[src/rtl/dpcm_pkg.sv]
// Shared constants for the 4x4 DPCM frame sequencer: block geometry,
// residual word width and FSM state encodings.
package dpcm_pkg;

  localparam int W       = 8;
  localparam int N       = 16;
  localparam int BLK_DIM = 4;
  localparam int RES_W   = N*W + N;

  localparam logic [2:0] S_IDLE    = 3'd0;
  localparam logic [2:0] S_FETCH   = 3'd1;
  localparam logic [2:0] S_START   = 3'd2;
  localparam logic [2:0] S_WAIT    = 3'd3;
  localparam logic [2:0] S_CAPTURE = 3'd4;
  localparam logic [2:0] S_OUT     = 3'd5;
  localparam logic [2:0] S_DONE    = 3'd6;

endpackage

[src/rtl/dpcm_blk_addr_gen.sv]
// Block-raster address generator: holds block row/col and in-block pixel
// counters and turns them into pixel RAM addresses and end-of-walk flags.
module dpcm_blk_addr_gen #(
  parameter int IMG_W = 8,
  parameter int IMG_H = 8,
  parameter int AW    = 6,
  parameter int BW    = 2
) (
  input  logic          clk,
  input  logic          rst,
  input  logic          clear,
  input  logic          pix_inc,
  input  logic          blk_inc,
  output logic [4:0]    pix_k,
  output logic [AW-1:0] addr,
  output logic          last_blk,
  output logic [BW-1:0] blk_idx
);
  import dpcm_pkg::*;

  localparam int NBC = IMG_W / BLK_DIM;
  localparam int NBR = IMG_H / BLK_DIM;
  localparam int CW  = (NBC > 1) ? $clog2(NBC) : 1;
  localparam int RWD = (NBR > 1) ? $clog2(NBR) : 1;

  logic [4:0]     k_q, k_d;
  logic [CW-1:0]  bc_q, bc_d;
  logic [RWD-1:0] br_q, br_d;
  logic           last_bc, last_br;

  assign last_bc  = (bc_q == CW'(NBC - 1));
  assign last_br  = (br_q == RWD'(NBR - 1));
  assign last_blk = last_bc && last_br;
  assign pix_k    = k_q;

  // k runs 0..16 during a fetch: 16 read cycles plus one drain cycle.
  always_comb begin
    k_d  = k_q;
    bc_d = bc_q;
    br_d = br_q;
    if (clear) begin
      k_d  = '0;
      bc_d = '0;
      br_d = '0;
    end else begin
      if (pix_inc) k_d = k_q[4] ? 5'd0 : k_q + 5'd1;
      if (blk_inc) begin
        if (last_bc) begin
          bc_d = '0;
          br_d = last_br ? '0 : br_q + RWD'(1);
        end else begin
          bc_d = bc_q + CW'(1);
        end
      end
    end
  end

  always_ff @(posedge clk or negedge rst) begin
    if (!rst) begin
      k_q  <= '0;
      bc_q <= '0;
      br_q <= '0;
    end else begin
      k_q  <= k_d;
      bc_q <= bc_d;
      br_q <= br_d;
    end
  end

  assign addr = AW'((int'(br_q) * BLK_DIM + int'(k_q[3:2])) * IMG_W
                    + int'(bc_q) * BLK_DIM + int'(k_q[1:0]));
  assign blk_idx = BW'(int'(br_q) * NBC + int'(bc_q));

endmodule

[src/rtl/dpcm_frame_ctrl.sv]
// Frame sequencer: fetches each 4x4 block from pixel RAM, hands it to the
// DPCM engine and streams the residual word out on a valid/ready port.
module dpcm_frame_ctrl #(
  parameter int W     = dpcm_pkg::W,
  parameter int N     = dpcm_pkg::N,
  parameter int IMG_W = 8,
  parameter int IMG_H = 8,
  parameter int AW    = 6,
  parameter int BW    = 2
) (
  input  logic              clk,
  input  logic              rst,
  input  logic              frame_start,
  output logic              frame_busy,
  output logic              frame_done,
  output logic              mem_rd,
  output logic [AW-1:0]     mem_addr,
  input  logic [W-1:0]      mem_rdata,
  output logic              eng_start,
  input  logic              eng_start_ack,
  output logic [N*W-1:0]    eng_data_in,
  input  logic              eng_finish,
  output logic              eng_finish_ack,
  input  logic              eng_mode,
  input  logic [N*W+N-1:0]  eng_data_out,
  output logic              out_valid,
  input  logic              out_ready,
  output logic [N*W+N-1:0]  out_data,
  output logic              out_mode,
  output logic [BW-1:0]     out_blk_idx
);
  import dpcm_pkg::*;

  localparam int RW = N*W + N;

  logic [2:0]    state_q, state_d;
  logic          busy_q, busy_d;
  logic          start_q, start_d;
  logic [N*W-1:0] blk_q, blk_d;
  logic [RW-1:0] out_data_q, out_data_d;
  logic          out_mode_q, out_mode_d;
  logic [BW-1:0] out_idx_q, out_idx_d;
  logic          rd_q, rd_d;
  logic [3:0]    widx_q, widx_d;

  logic          ag_clear, ag_pix_inc, ag_blk_inc;
  logic [4:0]    pix_k;
  logic [AW-1:0] ag_addr;
  logic          last_blk;
  logic [BW-1:0] blk_idx;

  dpcm_blk_addr_gen #(
    .IMG_W (IMG_W),
    .IMG_H (IMG_H),
    .AW    (AW),
    .BW    (BW)
  ) u_addr_gen (
    .clk      (clk),
    .rst      (rst),
    .clear    (ag_clear),
    .pix_inc  (ag_pix_inc),
    .blk_inc  (ag_blk_inc),
    .pix_k    (pix_k),
    .addr     (ag_addr),
    .last_blk (last_blk),
    .blk_idx  (blk_idx)
  );

  assign mem_rd         = (state_q == S_FETCH) && !pix_k[4];
  assign mem_addr       = mem_rd ? ag_addr : '0;
  assign frame_busy     = busy_q;
  assign frame_done     = (state_q == S_DONE);
  assign eng_start      = start_q;
  assign eng_data_in    = blk_q;
  assign eng_finish_ack = (state_q == S_CAPTURE);
  assign out_valid      = (state_q == S_OUT);
  assign out_data       = out_data_q;
  assign out_mode       = out_mode_q;
  assign out_blk_idx    = out_idx_q;

  // Read data returns one cycle after the strobe, so the write slot trails
  // the read index by one cycle; the last pixel lands on the FETCH->START edge.
  always_comb begin
    state_d    = state_q;
    busy_d     = busy_q;
    start_d    = 1'b0;
    blk_d      = blk_q;
    out_data_d = out_data_q;
    out_mode_d = out_mode_q;
    out_idx_d  = out_idx_q;
    rd_d       = mem_rd;
    widx_d     = pix_k[3:0];
    ag_clear   = 1'b0;
    ag_pix_inc = 1'b0;
    ag_blk_inc = 1'b0;

    if (rd_q) blk_d[N*W-1-W*int'(widx_q) -: W] = mem_rdata;

    case (state_q)
      S_IDLE: begin
        if (frame_start) begin
          busy_d   = 1'b1;
          ag_clear = 1'b1;
          state_d  = S_FETCH;
        end
      end
      S_FETCH: begin
        ag_pix_inc = 1'b1;
        if (pix_k[4]) begin
          start_d = 1'b1;
          state_d = S_START;
        end
      end
      S_START: begin
        if (eng_start_ack) state_d = S_WAIT;
        else               start_d = 1'b1;
      end
      S_WAIT: begin
        if (eng_finish) state_d = S_CAPTURE;
      end
      S_CAPTURE: begin
        out_data_d = eng_data_out;
        out_mode_d = eng_mode;
        out_idx_d  = blk_idx;
        state_d    = S_OUT;
      end
      S_OUT: begin
        if (out_ready) begin
          ag_blk_inc = 1'b1;
          state_d    = last_blk ? S_DONE : S_FETCH;
        end
      end
      S_DONE: begin
        busy_d  = 1'b0;
        state_d = S_IDLE;
      end
      default: begin
        busy_d  = 1'b0;
        state_d = S_IDLE;
      end
    endcase
  end

  always_ff @(posedge clk or negedge rst) begin
    if (!rst) begin
      state_q    <= S_IDLE;
      busy_q     <= 1'b0;
      start_q    <= 1'b0;
      blk_q      <= '0;
      out_data_q <= '0;
      out_mode_q <= 1'b0;
      out_idx_q  <= '0;
      rd_q       <= 1'b0;
      widx_q     <= '0;
    end else begin
      state_q    <= state_d;
      busy_q     <= busy_d;
      start_q    <= start_d;
      blk_q      <= blk_d;
      out_data_q <= out_data_d;
      out_mode_q <= out_mode_d;
      out_idx_q  <= out_idx_d;
      rd_q       <= rd_d;
      widx_q     <= widx_d;
    end
  end

endmodule

[config.mk]
export PLATFORM = asap7
export DESIGN_NAME = dpcm_frame_ctrl
export DESIGN_NICKNAME = d
export VERILOG_FILES = /design/src/rtl/dpcm_pkg.sv /design/src/rtl/dpcm_blk_addr_gen.sv /design/src/rtl/dpcm_frame_ctrl.sv
export SDC_FILE = /design/constraint.sdc
export NUM_CORES = 1
export LEC_CHECK = 0
export BUFFER_PORTS_ARGS = -buffer_cell BUFx2_ASAP7_75t_R
export CAP_MARGIN = 10
export CORE_MARGIN = 1.2
export CORE_UTILIZATION = 50
export CORNER = TC
export DETAILED_ROUTE_END_ITERATION = 12
export MAX_ROUTING_LAYER = M5
export PLACE_DENSITY_LB_ADDON = 0.15
export SLEW_MARGIN = 10
export SYNTH_ARGS = -nofsm -noshare
export SYNTH_HDL_FRONTEND = slang
export SYNTH_SLANG_ARGS = --single-unit
[constraint.sdc]
# times in ps, capacitances in fF
create_clock -name clk -period 460 [get_ports clk]
set_input_delay 69 -clock clk [delete_from_list [all_inputs] [get_ports clk]]
set_output_delay 69 -clock clk [all_outputs]
set_load 0.5 [all_outputs]
======== After elaboration in Yosys (flattened, before gate mapping) ========
Cells that the tools add are included.
storage, ports and cells
  output and inout port bits .............. 287
  logic and storage cells ................. 75
  register bits after elaboration ......... 292
  bits of input ports ..................... 159
cells by class
  mux-type cells .......................... 29
  eq/ne operators ......................... 11
  add/subtract/negate cells ............... 9
  bitwise gates (word level) .............. 1
  shift operators ......................... 2
  reductions and logical operators ........ 11
operator list
  kind                                                                      count
  8-bit by 33-bit variable shift with 135-bit output, first input constant  1
  8-bit by 33-bit variable part select with 135-bit output                  1
  128-bit bitwise mux                                                       1
  8-bit negation with 33-bit output                                         1
  3-bit two-way mux                                                         6
  3-bit one-hot mux with 6 select lines                                     1
  1-bit two-way mux                                                         15
  5-bit two-way mux                                                         3
  3-bit == test, second input constant                                      3
  7-bit by 7-bit subtractor with 8-bit output, first input constant         1
  6-bit by 3-bit adder with 6-bit output                                    1
  6-bit by 4-bit adder with 6-bit output                                    1
  3-bit by 2-bit == test with 1-bit output, second input constant           2
  6-bit two-way mux                                                         1
  2-bit != test, second input constant                                      3
  2-bit nonzero test                                                        3
  5-bit by 1-bit adder with 5-bit output, second input constant             1
  5-bit AND reduction                                                       1
  5-bit OR reduction                                                        1
  2-bit by 1-bit != test with 1-bit output, second input constant           2
  1-bit one-hot mux with 2 select lines                                     2
  2-bit AND reduction                                                       2
  3-bit by 2-bit adder with 3-bit output                                    1
  3-bit by 1-bit == test with 1-bit output, second input constant           1
  6 further kinds                                                           8

======== Depth between registers and ports, before layout ========
Gate-level depths: netlist of run 1.
  depth in word-level cells ............... 5
  mapped depth ............................ 7
  mapped depth without buffers ............ 5

======== By module ========
Synthesis of run 1 repeated with hierarchy kept, for this count alone.
second synthesis, totals
  cell total of the unflattened synthesis .. 1310
  area, all modules ....................... 188.476 um^2
by module, submodules not included
  module             instances  area an instance (um^2)  seq. area each (um^2)  cells an instance
  dpcm_frame_ctrl    1          181.973                  108.038                1257
  dpcm_blk_addr_gen  1          6.503                    2.654                  53

======== Worst setup path after synthesis of run 1 ========
OpenSTA, ideal clock, no wires.
  kind .................................... flip-flop to output port
  from .................................... register state_q[2]
  to ...................................... output port eng_finish_ack
  cell stages (with the launch flop) ...... 6
  data required time ...................... 391.0 ps
  arrival ................................. 195.2 ps
  path slack .............................. 195.8 ps
  buffers on the path ..................... 3
  cell sequence ........................... DFFASRHQNx1 > INVx2 > AND3x4 > BUFx6f > BUFx6f > BUFx3
on the way
  longest elaborated chain between the ends .. 1
ends and longest elaborated chain
  item                    RTL line                text
  from (decl)             dpcm_frame_ctrl.sv:36   logic [2:0] state_q, state_d;
  from (signal assigned)  dpcm_frame_ctrl.sv:156  state_q <= state_d;
  3-bit == test           dpcm_frame_ctrl.sv:75   assign eng_finish_ack = (state_q == S_CAPTURE);
  to (decl)               dpcm_frame_ctrl.sv:23   output logic eng_finish_ack,
Every way passes these cells.

======== Worst setup path after layout of run 1 ========
  from .................................... register state_q[0]
  to ...................................... output port mem_rd
on the way
  longest elaborated chain between the ends .. 2
ends and longest elaborated chain
  item                                      RTL line               text
  3-bit by 1-bit == test with 1-bit output  dpcm_frame_ctrl.sv:69  assign mem_rd = (state_q == S_FETCH) && !pix_k[4];
  1-bit logical AND                         dpcm_frame_ctrl.sv:69
  to (decl)                                 dpcm_frame_ctrl.sv:16  output logic mem_rd,
Every way passes these cells.

==> summary.md, run 1 <==
| Metric | Value |
|---|---|
| Worst VDD drop | `3.43 mV` |
| PD cells | `14,100 nW/um^2` |
| Final WL | `4650 um` |
| Placer congestion estimate | `0.613` |
| Top cells by area, synth | `DFFASRHQNx1 (58%), AO21x1 (12%), NOR2x1 (9.6%), INVx1 (6.7%), OA21x2 (3.5%)` |
| Port bufs | `445` |
| Reg-to-Reg Start | `state_q[0]` |
| Worst Tran Pin Value | `192 ps` |
| Number of global-route vias before repair | `13.5k` |
| Setup violators final | `0` |
| Commonest non-fill, non-tap cells in the layout | `BUFx2 (608), DFFASRHQNx1 (292), TIEHIx1 (292)` |
| 1st-iter DRT viols | `379` |
| DR vias | `14.3k` |
| Run status | `complete, no violations` |
| Fin crit period | `425 ps` |
| Share of cells above drive strength 1 | `0.349` |
| Post-synthesis sequential area ratio | `0.582` |
| # IOs | `446` |
| DP Wirelength | `3450 um` |
| Number of antenna cells inserted | `0` |
| Largest net degree at the start of global routing | `130` |
| Tightest Hold Check Type | `in -> async` |
| CTS tree | `done` |
| Worst path arrival time | `356 ps` |
| Global-route wire length before repair | `7170 um` |
| DR DRC count | `0` |
| Cell variety after synth | `33` |
| Max Cap Viol | `0` |
| DR WL M4 | `616 um` |
| Worst-skew pair later-pin latency | `94 ps` |
| Crit. End Element | `primary output` |
| Max Freq | `2.35 GHz` |
| TritonRoute pass-1 iters | `4` |
| Syn-to-layout area delta | `32.8%` |
| CTS Buffer Depth | `3` |
| Critical setup path kind | `reg -> out` |
| H-tree depth | `2` |
| WL per Instance | `2.00 um` |
| P_leak | `164 nW` |
| Clk pwr share | `0.165` |
| Core Box Area | `373 sq um` |
| Reg2reg path depth | `4` |
| Int Power | `2.42 mW` |
| Period utilization | `0.924` |
| Worst slew margin | `0.401` |
| Layout Skew | `6.32 ps` |
| Global Route Usage Sum | `0.150` |
| Clock slew at reported path FFs | `15 ps` |
| RSZ-0062 raised after global routing | `no` |
| Final #Nets | `2,319` |
| WL M2 | `1540 um` |
| Number of antenna-violating nets in the routed design | `0` |
| Vias/cell | `6.17` |
| Root Buffer | `BUFx4` |
| Pins Over Slew Limit | `0` |
| Synthesized flop and latch total | `292` |
| Endpoints failing hold | `0` |
| Mapped Area | `190 sq um` |
| GR Overflow Total | `0` |
| Switching Fraction | `0.322` |
| Die height | `21.9 um` |
| CTS Sinks | `292` |
| Die Wd | `21.9 um` |
| TritonCTS buffer count | `35` |
| Total die area | `480 sq um` |
| Terminus of the critical flop-to-flop path | `out_data[104]` |
| Mapped Cells | `1,295` |
| R2r setup slk | `111 ps` |
| Initial Utilization | `0.510` |
| Yosys warnings | `1` |
| Post-synth top area cell | `DFFASRHQNx1` |
| M3 WL | `2210 um` |
| Logic pwr share | `0.416` |
| Sw power | `1.15 mW` |
| Critical Path Start Type | `flop` |
| Worst Path Max Fanout | `14` |
| # rows | `71` |
| Worst setup margin | `35.1 ps` |
| Required @ worst endpoint | `391 ps` |
| Commonest non-fill, non-tap cell in the layout | `BUFx2` |
| Post_cts resized | `0` |
| Flop pwr share | `0.419` |
| Post-Place Setup Slack | `131 ps` |
| Mean Syn Cell Area | `0.147 sq um` |
| Setup TNS Final | `0 ps` |
| Yosys top cell area share | `0.582` |
[registers in the layout (all words and copies together) (netlist names), 2 cells and up]
register and flops:
out_data 144, state_q 3, u_addr_gen.pix_k 5, eng_data_in 128, out_blk_idx 2, widx_q 4
[Yosys cell counts, drive strengths merged]
library cell / n
OR3: 7
OR5: 1
AOI21: 2
INV: 295
TIEHI: 1
AND4: 2
OA21: 65
AND3: 32
XNOR2: 1
NOR2: 208
AOI22: 1
BUF: 72
OA31: 1
OAI21: 4
OA211: 3
AO21: 260
OR4: 3
NAND2: 29
OR2: 4
AO32: 1
DFFASRHQN: 292
OA33: 1
AND2: 9
XOR2: 1
[how the worst max path moves through the flow]
stage	start	to	slack, ps	cells after the start
floorplan	state_q[2]	eng_finish_ack	196	5
global placement	state_q[0]	out_blk_idx[0]	135	4
detailed placement	state_q[0]	out_data[25]	131	4
CTS	state_q[0]	mem_rd	31	5
global route	state_q[0]	mem_rd	16	5
finish	state_q[0]	mem_rd	35	5
[final cells by class]
cell class	count	area, sq um
Inverter	295	13.0
Tie cell	292	12.8
Multi-Input combinational cell	635	57.8
Timing Repair Buffer	609	45.6
Clock buffer	59	8.38
Fill cell	1963	120
Tap cell	142	4.14
Sequential cell	292	111
[timing repair]
| item | 4_1_cts | 5_1_grt |
|---|---|---|
| hold buffers | 146 | 2 |
| hold endpoints to repair | 154 | 22 |
| setup buffers | 0 | 0 |
[power groups by stage]
stage	sequential [mW]	combinational (mW)	clock, mW
2_1_floorplan	1.46	0.985	0
3_3_place_gp	1.50	1.45	0
3_5_place_dp	1.50	1.47	0
4_1_cts	1.49	1.49	0.593
5_1_grt	1.52	1.58	0.617
6_report	1.49	1.48	0.590
[cells by family after synthesis]
| group | Yosys count | synth area share |
|---|---|---|
| buffers and inverters | 367 | 0.113 |
| DFF | 292 | 0.582 |
| xor gates and xnor gates | 2 | 0.00176 |
| other | 1 | 0.000230 |
| AOI/OAI and AO/OA | 338 | 0.164 |
| and+or+nand+nor | 295 | 0.139 |
[worst max-delay path, stage by stage, from the launching register on]
cell and delay, ps:
DFFASRHQNx1 105, INVx2 40, AND3x2 45, NAND2x1 29
INVx1 19, BUFx2 22
[per-layer routing]
metal,up-vias,track usage,part of all wire
M1,5374,-,-
M2,7557,0.249,0.33
M3,1102,0.227,0.48
M4,309,0.0525,0.13
M5,0,0.0412,0.061
M6,0,-,0
M7,-,-,0
[per-stage QoR]
step	util	instances	area, sq um	total power, mW	hold slack (ps)
3_3_place_gp	0.625	2116	233	2.95	67.9
2_1_floorplan	-	1586	203	2.45	47.8
3_5_place_dp	0.625	2116	233	2.97	68.5
6_report	0.677	2324	252	3.57	10.4
4_1_cts	0.676	2321	252	3.58	0.421
5_1_grt	0.677	2324	252	3.71	3.24
(Power assumes the default switching activity.)
==> run 2: changes to the inputs <==
--- a/config.mk
+++ b/config.mk
@@ -7,8 +7,10 @@
 export LEC_CHECK = 0
 export BUFFER_PORTS_ARGS = -buffer_cell BUFx2_ASAP7_75t_R
 export CAP_MARGIN = 10
+export CELL_PAD_IN_SITES_DETAIL_PLACEMENT = 0
+export CELL_PAD_IN_SITES_GLOBAL_PLACEMENT = 1
 export CORE_MARGIN = 1.2
-export CORE_UTILIZATION = 50
+export CORE_UTILIZATION = 45
 export CORNER = TC
 export DETAILED_ROUTE_END_ITERATION = 12
 export MAX_ROUTING_LAYER = M5
==> run 2 against run 1 <==
Combinational power about the same. Clock power up 3.9%. Non-clock buffer count up 6. Maximum frequency down 1.5%. First-iteration DRC count down 14%. Clock skew down 0.17 ps. Total power up 0.60%. Global-route usage down 0.66 points. Critical path type unchanged. Critical endpoint unchanged.
==> summary.md, run 2 (same netlist as run 1, synthesis figures left out) <==
| Metric | Value |
|---|---|
| Largest net degree at the start of global routing | `122 (was 130)` |
| Beginning of the critical path | `state_q[0] (unchanged)` |
| Number of global-route vias before repair | `13.4k (was 13.5k)` |
| Run status | `complete, no violations (unchanged)` |
| Global-route wire length before repair | `7450 um (was 7170 um)` |
| TritonRoute pass-1 iters | `4 (unchanged)` |
| Fin Hold WS | `9.12 ps (was 10.4 ps)` |
| Worst slew margin | `0.372 (was 0.401)` |
| Critical setup path kind | `reg -> out (unchanged)` |
| GR Overflow Total | `0 (unchanged)` |
| # IOs | `446 (unchanged)` |
| Setup bufs post-CTS | `0 (unchanged)` |
| DR DRC count | `0 (unchanged)` |
| Worst-skew pair later-pin latency | `96 ps (was 94 ps)` |
| Final WL | `4880 um (was 4650 um)` |
| TritonCTS buffer count | `36 (was 35)` |
| Critical Path Start Type | `flop (unchanged)` |
| Initial Utilization | `0.459 (was 0.510)` |
| Total die area | `527 sq um (was 480 sq um)` |
| P_leak | `165 nW (was 164 nW)` |
| H-tree depth | `2 (unchanged)` |
| Worst Tran Pin Value | `201 ps (was 192 ps)` |
| Layout Skew | `6.15 ps (was 6.32 ps)` |
| 1st-iter DRT viols | `326 (was 379)` |
| FILL cells | `2,279 (was 1,963)` |
| Commonest non-fill, non-tap cells in the layout | `BUFx2 (613), DFFASRHQNx1 (292), TIEHIx1 (292) (was BUFx2 (608), DFFASRHQNx1 (292), TIEHIx1 (292))` |
| DP Wirelength | `3580 um (was 3450 um)` |
| Terminus of the critical flop-to-flop path | `out_data[121] (was out_data[104])` |
| Global route hottest layer | `M2 (unchanged)` |
| Clock slew at reported path FFs | `17 ps (was 15 ps)` |
| Core Box Area | `414 sq um (was 373 sq um)` |
| Placer congestion estimate | `0.611 (was 0.613)` |
| Die height | `23.0 um (was 21.9 um)` |
| Required @ worst endpoint | `391 ps (about the same)` |
| Syn-to-layout area delta | `33.2% (was 32.8%)` |
| Tightest Hold Check Type | `in -> reg (was in -> async)` |
| GR Layer Usage M2 | `0.239 (was 0.249)` |
| WL per Instance | `2.09 um (was 2.00 um)` |
| Setup violators final | `0 (unchanged)` |
| Number of antenna-violating nets in the routed design | `0 (unchanged)` |
| Die Wd | `23.0 um (was 21.9 um)` |
| Setup TNS Final | `0 ps (unchanged)` |
| CTS Sinks | `292 (unchanged)` |
| Largest register FFs | `144 (unchanged)` |
| Max Cap Viol | `0 (unchanged)` |
| Vias/cell | `6.17 (about the same)` |
| Port bufs | `445 (unchanged)` |
| Commonest non-fill, non-tap cell in the layout | `BUFx2 (unchanged)` |
| Final #Nets | `2,326 (was 2,319)` |
| Endpoints failing hold | `0 (unchanged)` |
| R2r setup slk | `107 ps (was 111 ps)` |
| Period utilization | `0.937 (was 0.924)` |
| Worst VDD drop | `4.13 mV (was 3.43 mV)` |
| Number of antenna cells inserted | `0 (unchanged)` |
| CTS tree | `done (unchanged)` |
| PD cells | `14,200 nW/um^2 (was 14,100 nW/um^2)` |
| Share of cells above drive strength 1 | `0.351 (was 0.349)` |
| Reg2reg path depth | `4 (unchanged)` |
| GRT M3 Usage | `0.211 (was 0.227)` |
| CTS Buffer Depth | `3 (unchanged)` |
| Reg-to-Reg Start | `state_q[0] (unchanged)` |
| Worst hold endpoint | `out_data[141]` |
| Worst path arrival time | `362 ps (was 356 ps)` |
| Pins Over Slew Limit | `0 (unchanged)` |
| Crit. End Element | `primary output (unchanged)` |
| Hold_sp | `eng_data_out[141]` |
| Global Route M4 Usage | `0.0535 (was 0.0525)` |
| # rows | `75 (was 71)` |
| RSZ-0062 raised after global routing | `no (unchanged)` |
| Global Route Usage Sum | `0.144 (was 0.150)` |
| Max Freq | `2.32 GHz (was 2.35 GHz)` |
| DR vias | `14.4k (was 14.3k)` |
| Fin crit period | `431 ps (was 425 ps)` |
| Root Buffer | `BUFx4 (unchanged)` |
| Worst Path Max Fanout | `14 (unchanged)` |
| Hold depth | `3` |
==> run 2: cell types whose count changed in the layout (fill, tap and decap cells not counted), sizes merged <==
cell and change:
BUF +7
==> run 2: layout make-up <==
| class | instances | area [sq um] | area share |
|---|---|---|---|
| Timing Repair Buffer | 615 | 45.8 | 0.181 |
| Inverter | 295 | 13.0 | 0.0512 |
| Multi-Input combinational cell | 635 | 57.8 | 0.228 |
| Tie cell | 292 | 12.8 | 0.0504 |
| Sequential cell | 292 | 111 | 0.437 |
| Clock buffer | 60 | 8.81 | 0.0348 |
| Tap cell | 150 | 4.37 | 0.0173 |
==> run 2: metrics by stage <==
stage	power [mW]	worst slack (ps)	util	cells	area [sq um]
2_1_floorplan	2.45	196	-	1586	203
3_3_place_gp	2.96	132	0.561	2122	233
3_5_place_dp	2.97	129	0.561	2122	233
4_1_cts	3.61	25.1	0.609	2330	252
5_1_grt	3.74	8.53	0.611	2339	253
6_report	3.59	28.8	0.611	2339	253
==> run 2: layer usage <==
layer | vias up | wire [um] | share of wire
M6 | 0 | 0 | 0
M4 | 304 | 619 | 0.13
M5 | 0 | 300 | 0.061
M7 | - | 0 | 0
M1 | 5387 | - | -
M2 | 7704 | 1700 | 0.35
M3 | 1032 | 2260 | 0.46
==> run 2: critical path, stage by stage, from the launching register on <==
cell and delay [ps]:
DFFASRHQNx1 106, INVx2 40, AND3x2 45, NAND2x1 30, INVx1 20, BUFx2 23
==> run 2: what timing repair did <==
action | CTS | global route
hold endpoints to repair | 167 | 46
endpoints found under the setup margin | 0 | 0
hold buffers | 148 | 8
gates resized for setup | 0 | 0
==> run 2: power by group <==
part           leakage, nW  switching (mW)  internal [mW]
Sequential            49.3           0.255           1.24
Combinational          104           0.639          0.846
Clock                 11.5           0.259          0.353
Total                  165            1.15           2.44
==> run 2: how the worst max path moves through the flow <==
stage	end	depth (start not counted)
4_1_cts	mem_rd	5
2_1_floorplan	eng_finish_ack	5
3_3_place_gp	out_blk_idx[1]	4
5_1_grt	mem_rd	5
3_5_place_dp	out_blk_idx[1]	4
6_report	mem_rd	5
==> run 3: changes to the inputs <==
--- a/config.mk
+++ b/config.mk
@@ -15,6 +15,7 @@
 export DETAILED_ROUTE_END_ITERATION = 12
 export MAX_ROUTING_LAYER = M5
 export PLACE_DENSITY_LB_ADDON = 0.15
+export RECOVER_POWER = 25
 export SLEW_MARGIN = 10
 export SYNTH_ARGS = -nofsm -noshare
 export SYNTH_HDL_FRONTEND = slang
==> run 3 against run 2 <==
The run now ends with max-slew violations unresolved. Final cell count did not move. Sequential power barely moved. Non-clock buffer count did not move. Critical endpoint unchanged. Flip-flop and latch count did not move.
==> summary.md, run 3 (same netlist as run 1, synthesis figures left out) <==
| Metric | Value |
|---|---|
| CTS tree | `done (unchanged)` |
| Commonest non-fill, non-tap cell in the layout | `BUFx2 (unchanged)` |
| DR WL M4 | `624 um (was 619 um)` |
| RSZ-0062 raised after global routing | `no (unchanged)` |
| Worst slew margin | `-0.259 (was 0.372)` |
| Root Buffer | `BUFx4 (unchanged)` |
| 1st-iter DRT viols | `332 (was 326)` |
| WL M2 | `1690 um (was 1700 um)` |
| # rows | `75 (unchanged)` |
| Final WL | `4880 um (about the same)` |
| Share of cells above drive strength 1 | `0.351 (unchanged)` |
| Layout Skew | `6.01 ps (was 6.15 ps)` |
| Post_cts resized | `0 (unchanged)` |
| Max Freq | `2.32 GHz (about the same)` |
| DP Wirelength | `3580 um (unchanged)` |
| Worst Tran Pin Value | `403 ps (was 201 ps)` |
| Final #Nets | `2,326 (unchanged)` |
| Hold_sp | `eng_data_out[141] (unchanged)` |
| CTS Buffer Depth | `3 (unchanged)` |
| WL per Instance | `2.08 um (was 2.09 um)` |
| M3 WL | `2260 um (about the same)` |
| Total die area | `527 sq um (unchanged)` |
| Worst Path Max Fanout | `14 (unchanged)` |
| Core Box Area | `414 sq um (unchanged)` |
| Die height | `23.0 um (unchanged)` |
| Vias/cell | `6.15 (was 6.17)` |
| Commonest non-fill, non-tap cells in the layout | `BUFx2 (620), DFFASRHQNx1 (292), TIEHIx1 (292) (was BUFx2 (613), DFFASRHQNx1 (292), TIEHIx1 (292))` |
| P_leak | `164 nW (was 165 nW)` |
| Placer congestion estimate | `0.611 (unchanged)` |
| Number of antenna cells inserted | `0 (unchanged)` |
| DR DRC count | `0 (unchanged)` |
| Tightest Hold Check Type | `in -> reg (unchanged)` |
| Fin Hold WS | `9.21 ps (was 9.12 ps)` |
| Core Util, Final | `0.610 (was 0.611)` |
| Pins Over Slew Limit | `77 (was 0)` |
| TritonCTS buffer count | `36 (unchanged)` |
| Worst VDD drop | `4.12 mV (was 4.13 mV)` |
| TritonRoute pass-1 iters | `4 (unchanged)` |
| Fin crit period | `430 ps (was 431 ps)` |
| Initial Utilization | `0.459 (unchanged)` |
| Number of global-route vias before repair | `13.4k (unchanged)` |
| Reg2reg path depth | `4 (unchanged)` |
| CTS Sinks | `292 (unchanged)` |
| Clock slew at reported path FFs | `17 ps (about the same)` |
| Crit. End Element | `primary output (unchanged)` |
| Largest register FFs | `144 (unchanged)` |
| Worst path max stage delay | `106 ps (about the same)` |
| Slowest cell on crit path | `DFFASRHQNx1 (unchanged)` |
| Hold depth | `3 (unchanged)` |
| Global Route Usage Sum | `0.144 (unchanged)` |
| Reg-to-Reg Start | `state_q[0] (unchanged)` |
| Syn-to-layout area delta | `32.9% (was 33.2%)` |
| Number of antenna-violating nets in the routed design | `0 (unchanged)` |
| Period utilization | `0.935 (was 0.937)` |
| FILL cells | `2,288 (was 2,279)` |
| Endpoints failing hold | `0 (unchanged)` |
| GR Overflow Total | `0 (unchanged)` |
| Max Cap Viol | `0 (unchanged)` |
| PD cells | `14,200 nW/um^2 (about the same)` |
| Setup TNS Final | `0 ps (unchanged)` |
| Beginning of the critical path | `state_q[0] (unchanged)` |
| CP cell instances | `INVx2 -> AND3x2 -> NAND2x1 -> INVx1 -> BUFx2 (unchanged)` |
| Worst-skew pair later-pin latency | `96 ps (about the same)` |
| Worst path arrival time | `361 ps (was 362 ps)` |
| Largest net degree at the start of global routing | `122 (unchanged)` |
| Required @ worst endpoint | `391 ps (about the same)` |
| Critical Path Start Type | `flop (unchanged)` |
| Global-route wire length before repair | `7450 um (unchanged)` |
| Port bufs | `445 (unchanged)` |
| DR vias | `14.4k (about the same)` |
| Critical setup path kind | `reg -> out (unchanged)` |
| Run status | `finished with violations (was complete, no violations)` |
| # IOs | `446 (unchanged)` |
| H-tree depth | `2 (unchanged)` |
| Failing checks | `max-slew violations` |
| Setup violators final | `0 (unchanged)` |
| Die Wd | `23.0 um (unchanged)` |
run 3: cell count changes in the layout (fill, tap and decap cells not counted):
cell	delta
BUFx3	-5
BUFx2	+7
BUFx24	-1
BUFx8	-1
run 3: final timing paths:
check	end	slack [ps]
min	out_data[141]	9
max reg2reg	out_data[121]	107
max in group asynchronous	u_addr_gen.bc_q	36
min in group asynchronous	eng_data_in[23]	42
min reg2reg	u_addr_gen.pix_k[0]	67
max	mem_rd	30
run 3: layout make-up:
| class | instances | area [sq um] | area share |
|---|---|---|---|
| Sequential cell | 292 | 111 | 0.438 |
| Multi-Input combinational cell | 635 | 57.8 | 0.229 |
| Timing Repair Buffer | 615 | 45.3 | 0.179 |
| Inverter | 295 | 13.0 | 0.0513 |
| Tie cell | 292 | 12.8 | 0.0505 |
| Clock buffer | 60 | 8.81 | 0.0348 |
| Tap cell | 150 | 4.37 | 0.0173 |
run 3: metrics by stage:
step	area, sq um	instances	power (mW)	setup slack, ps
floorplan	203	1586	2.45	196
global placement	233	2122	2.96	132
detailed placement	233	2122	2.97	129
CTS	252	2330	3.61	25.1
global route	253	2339	3.74	8.53
finish	253	2339	3.59	29.7
run 3: worst max-delay path, delay by kind of cell, from the launching register on:
kind                   cells  cell delay [ps]
and+or+nand+nor            2               74
DFF                        1              106
buffers and inverters      3               83
run 3: repair_timing:
action,CTS,global route
hold endpoints to repair,167,46
setup buffers,0,0
hold buffers,148,8
run 3: report_power, final:
group / switching (mW) / leakage [nW] / internal [mW] / total (mW)
clock network: 0.259 / 11.5 / 0.353 / 0.612
registers: 0.255 / 49.3 / 1.24 / 1.49
logic: 0.639 / 103 / 0.844 / 1.48
run 3: per-layer routing:
metal,global-route usage,share of wire,up-vias
M1,-,-,5387
M2,0.239,0.35,7653
M3,0.211,0.46,1038
M4,0.0535,0.13,304
M5,0.0425,0.061,0
M6,-,0,0
M7,-,0,-
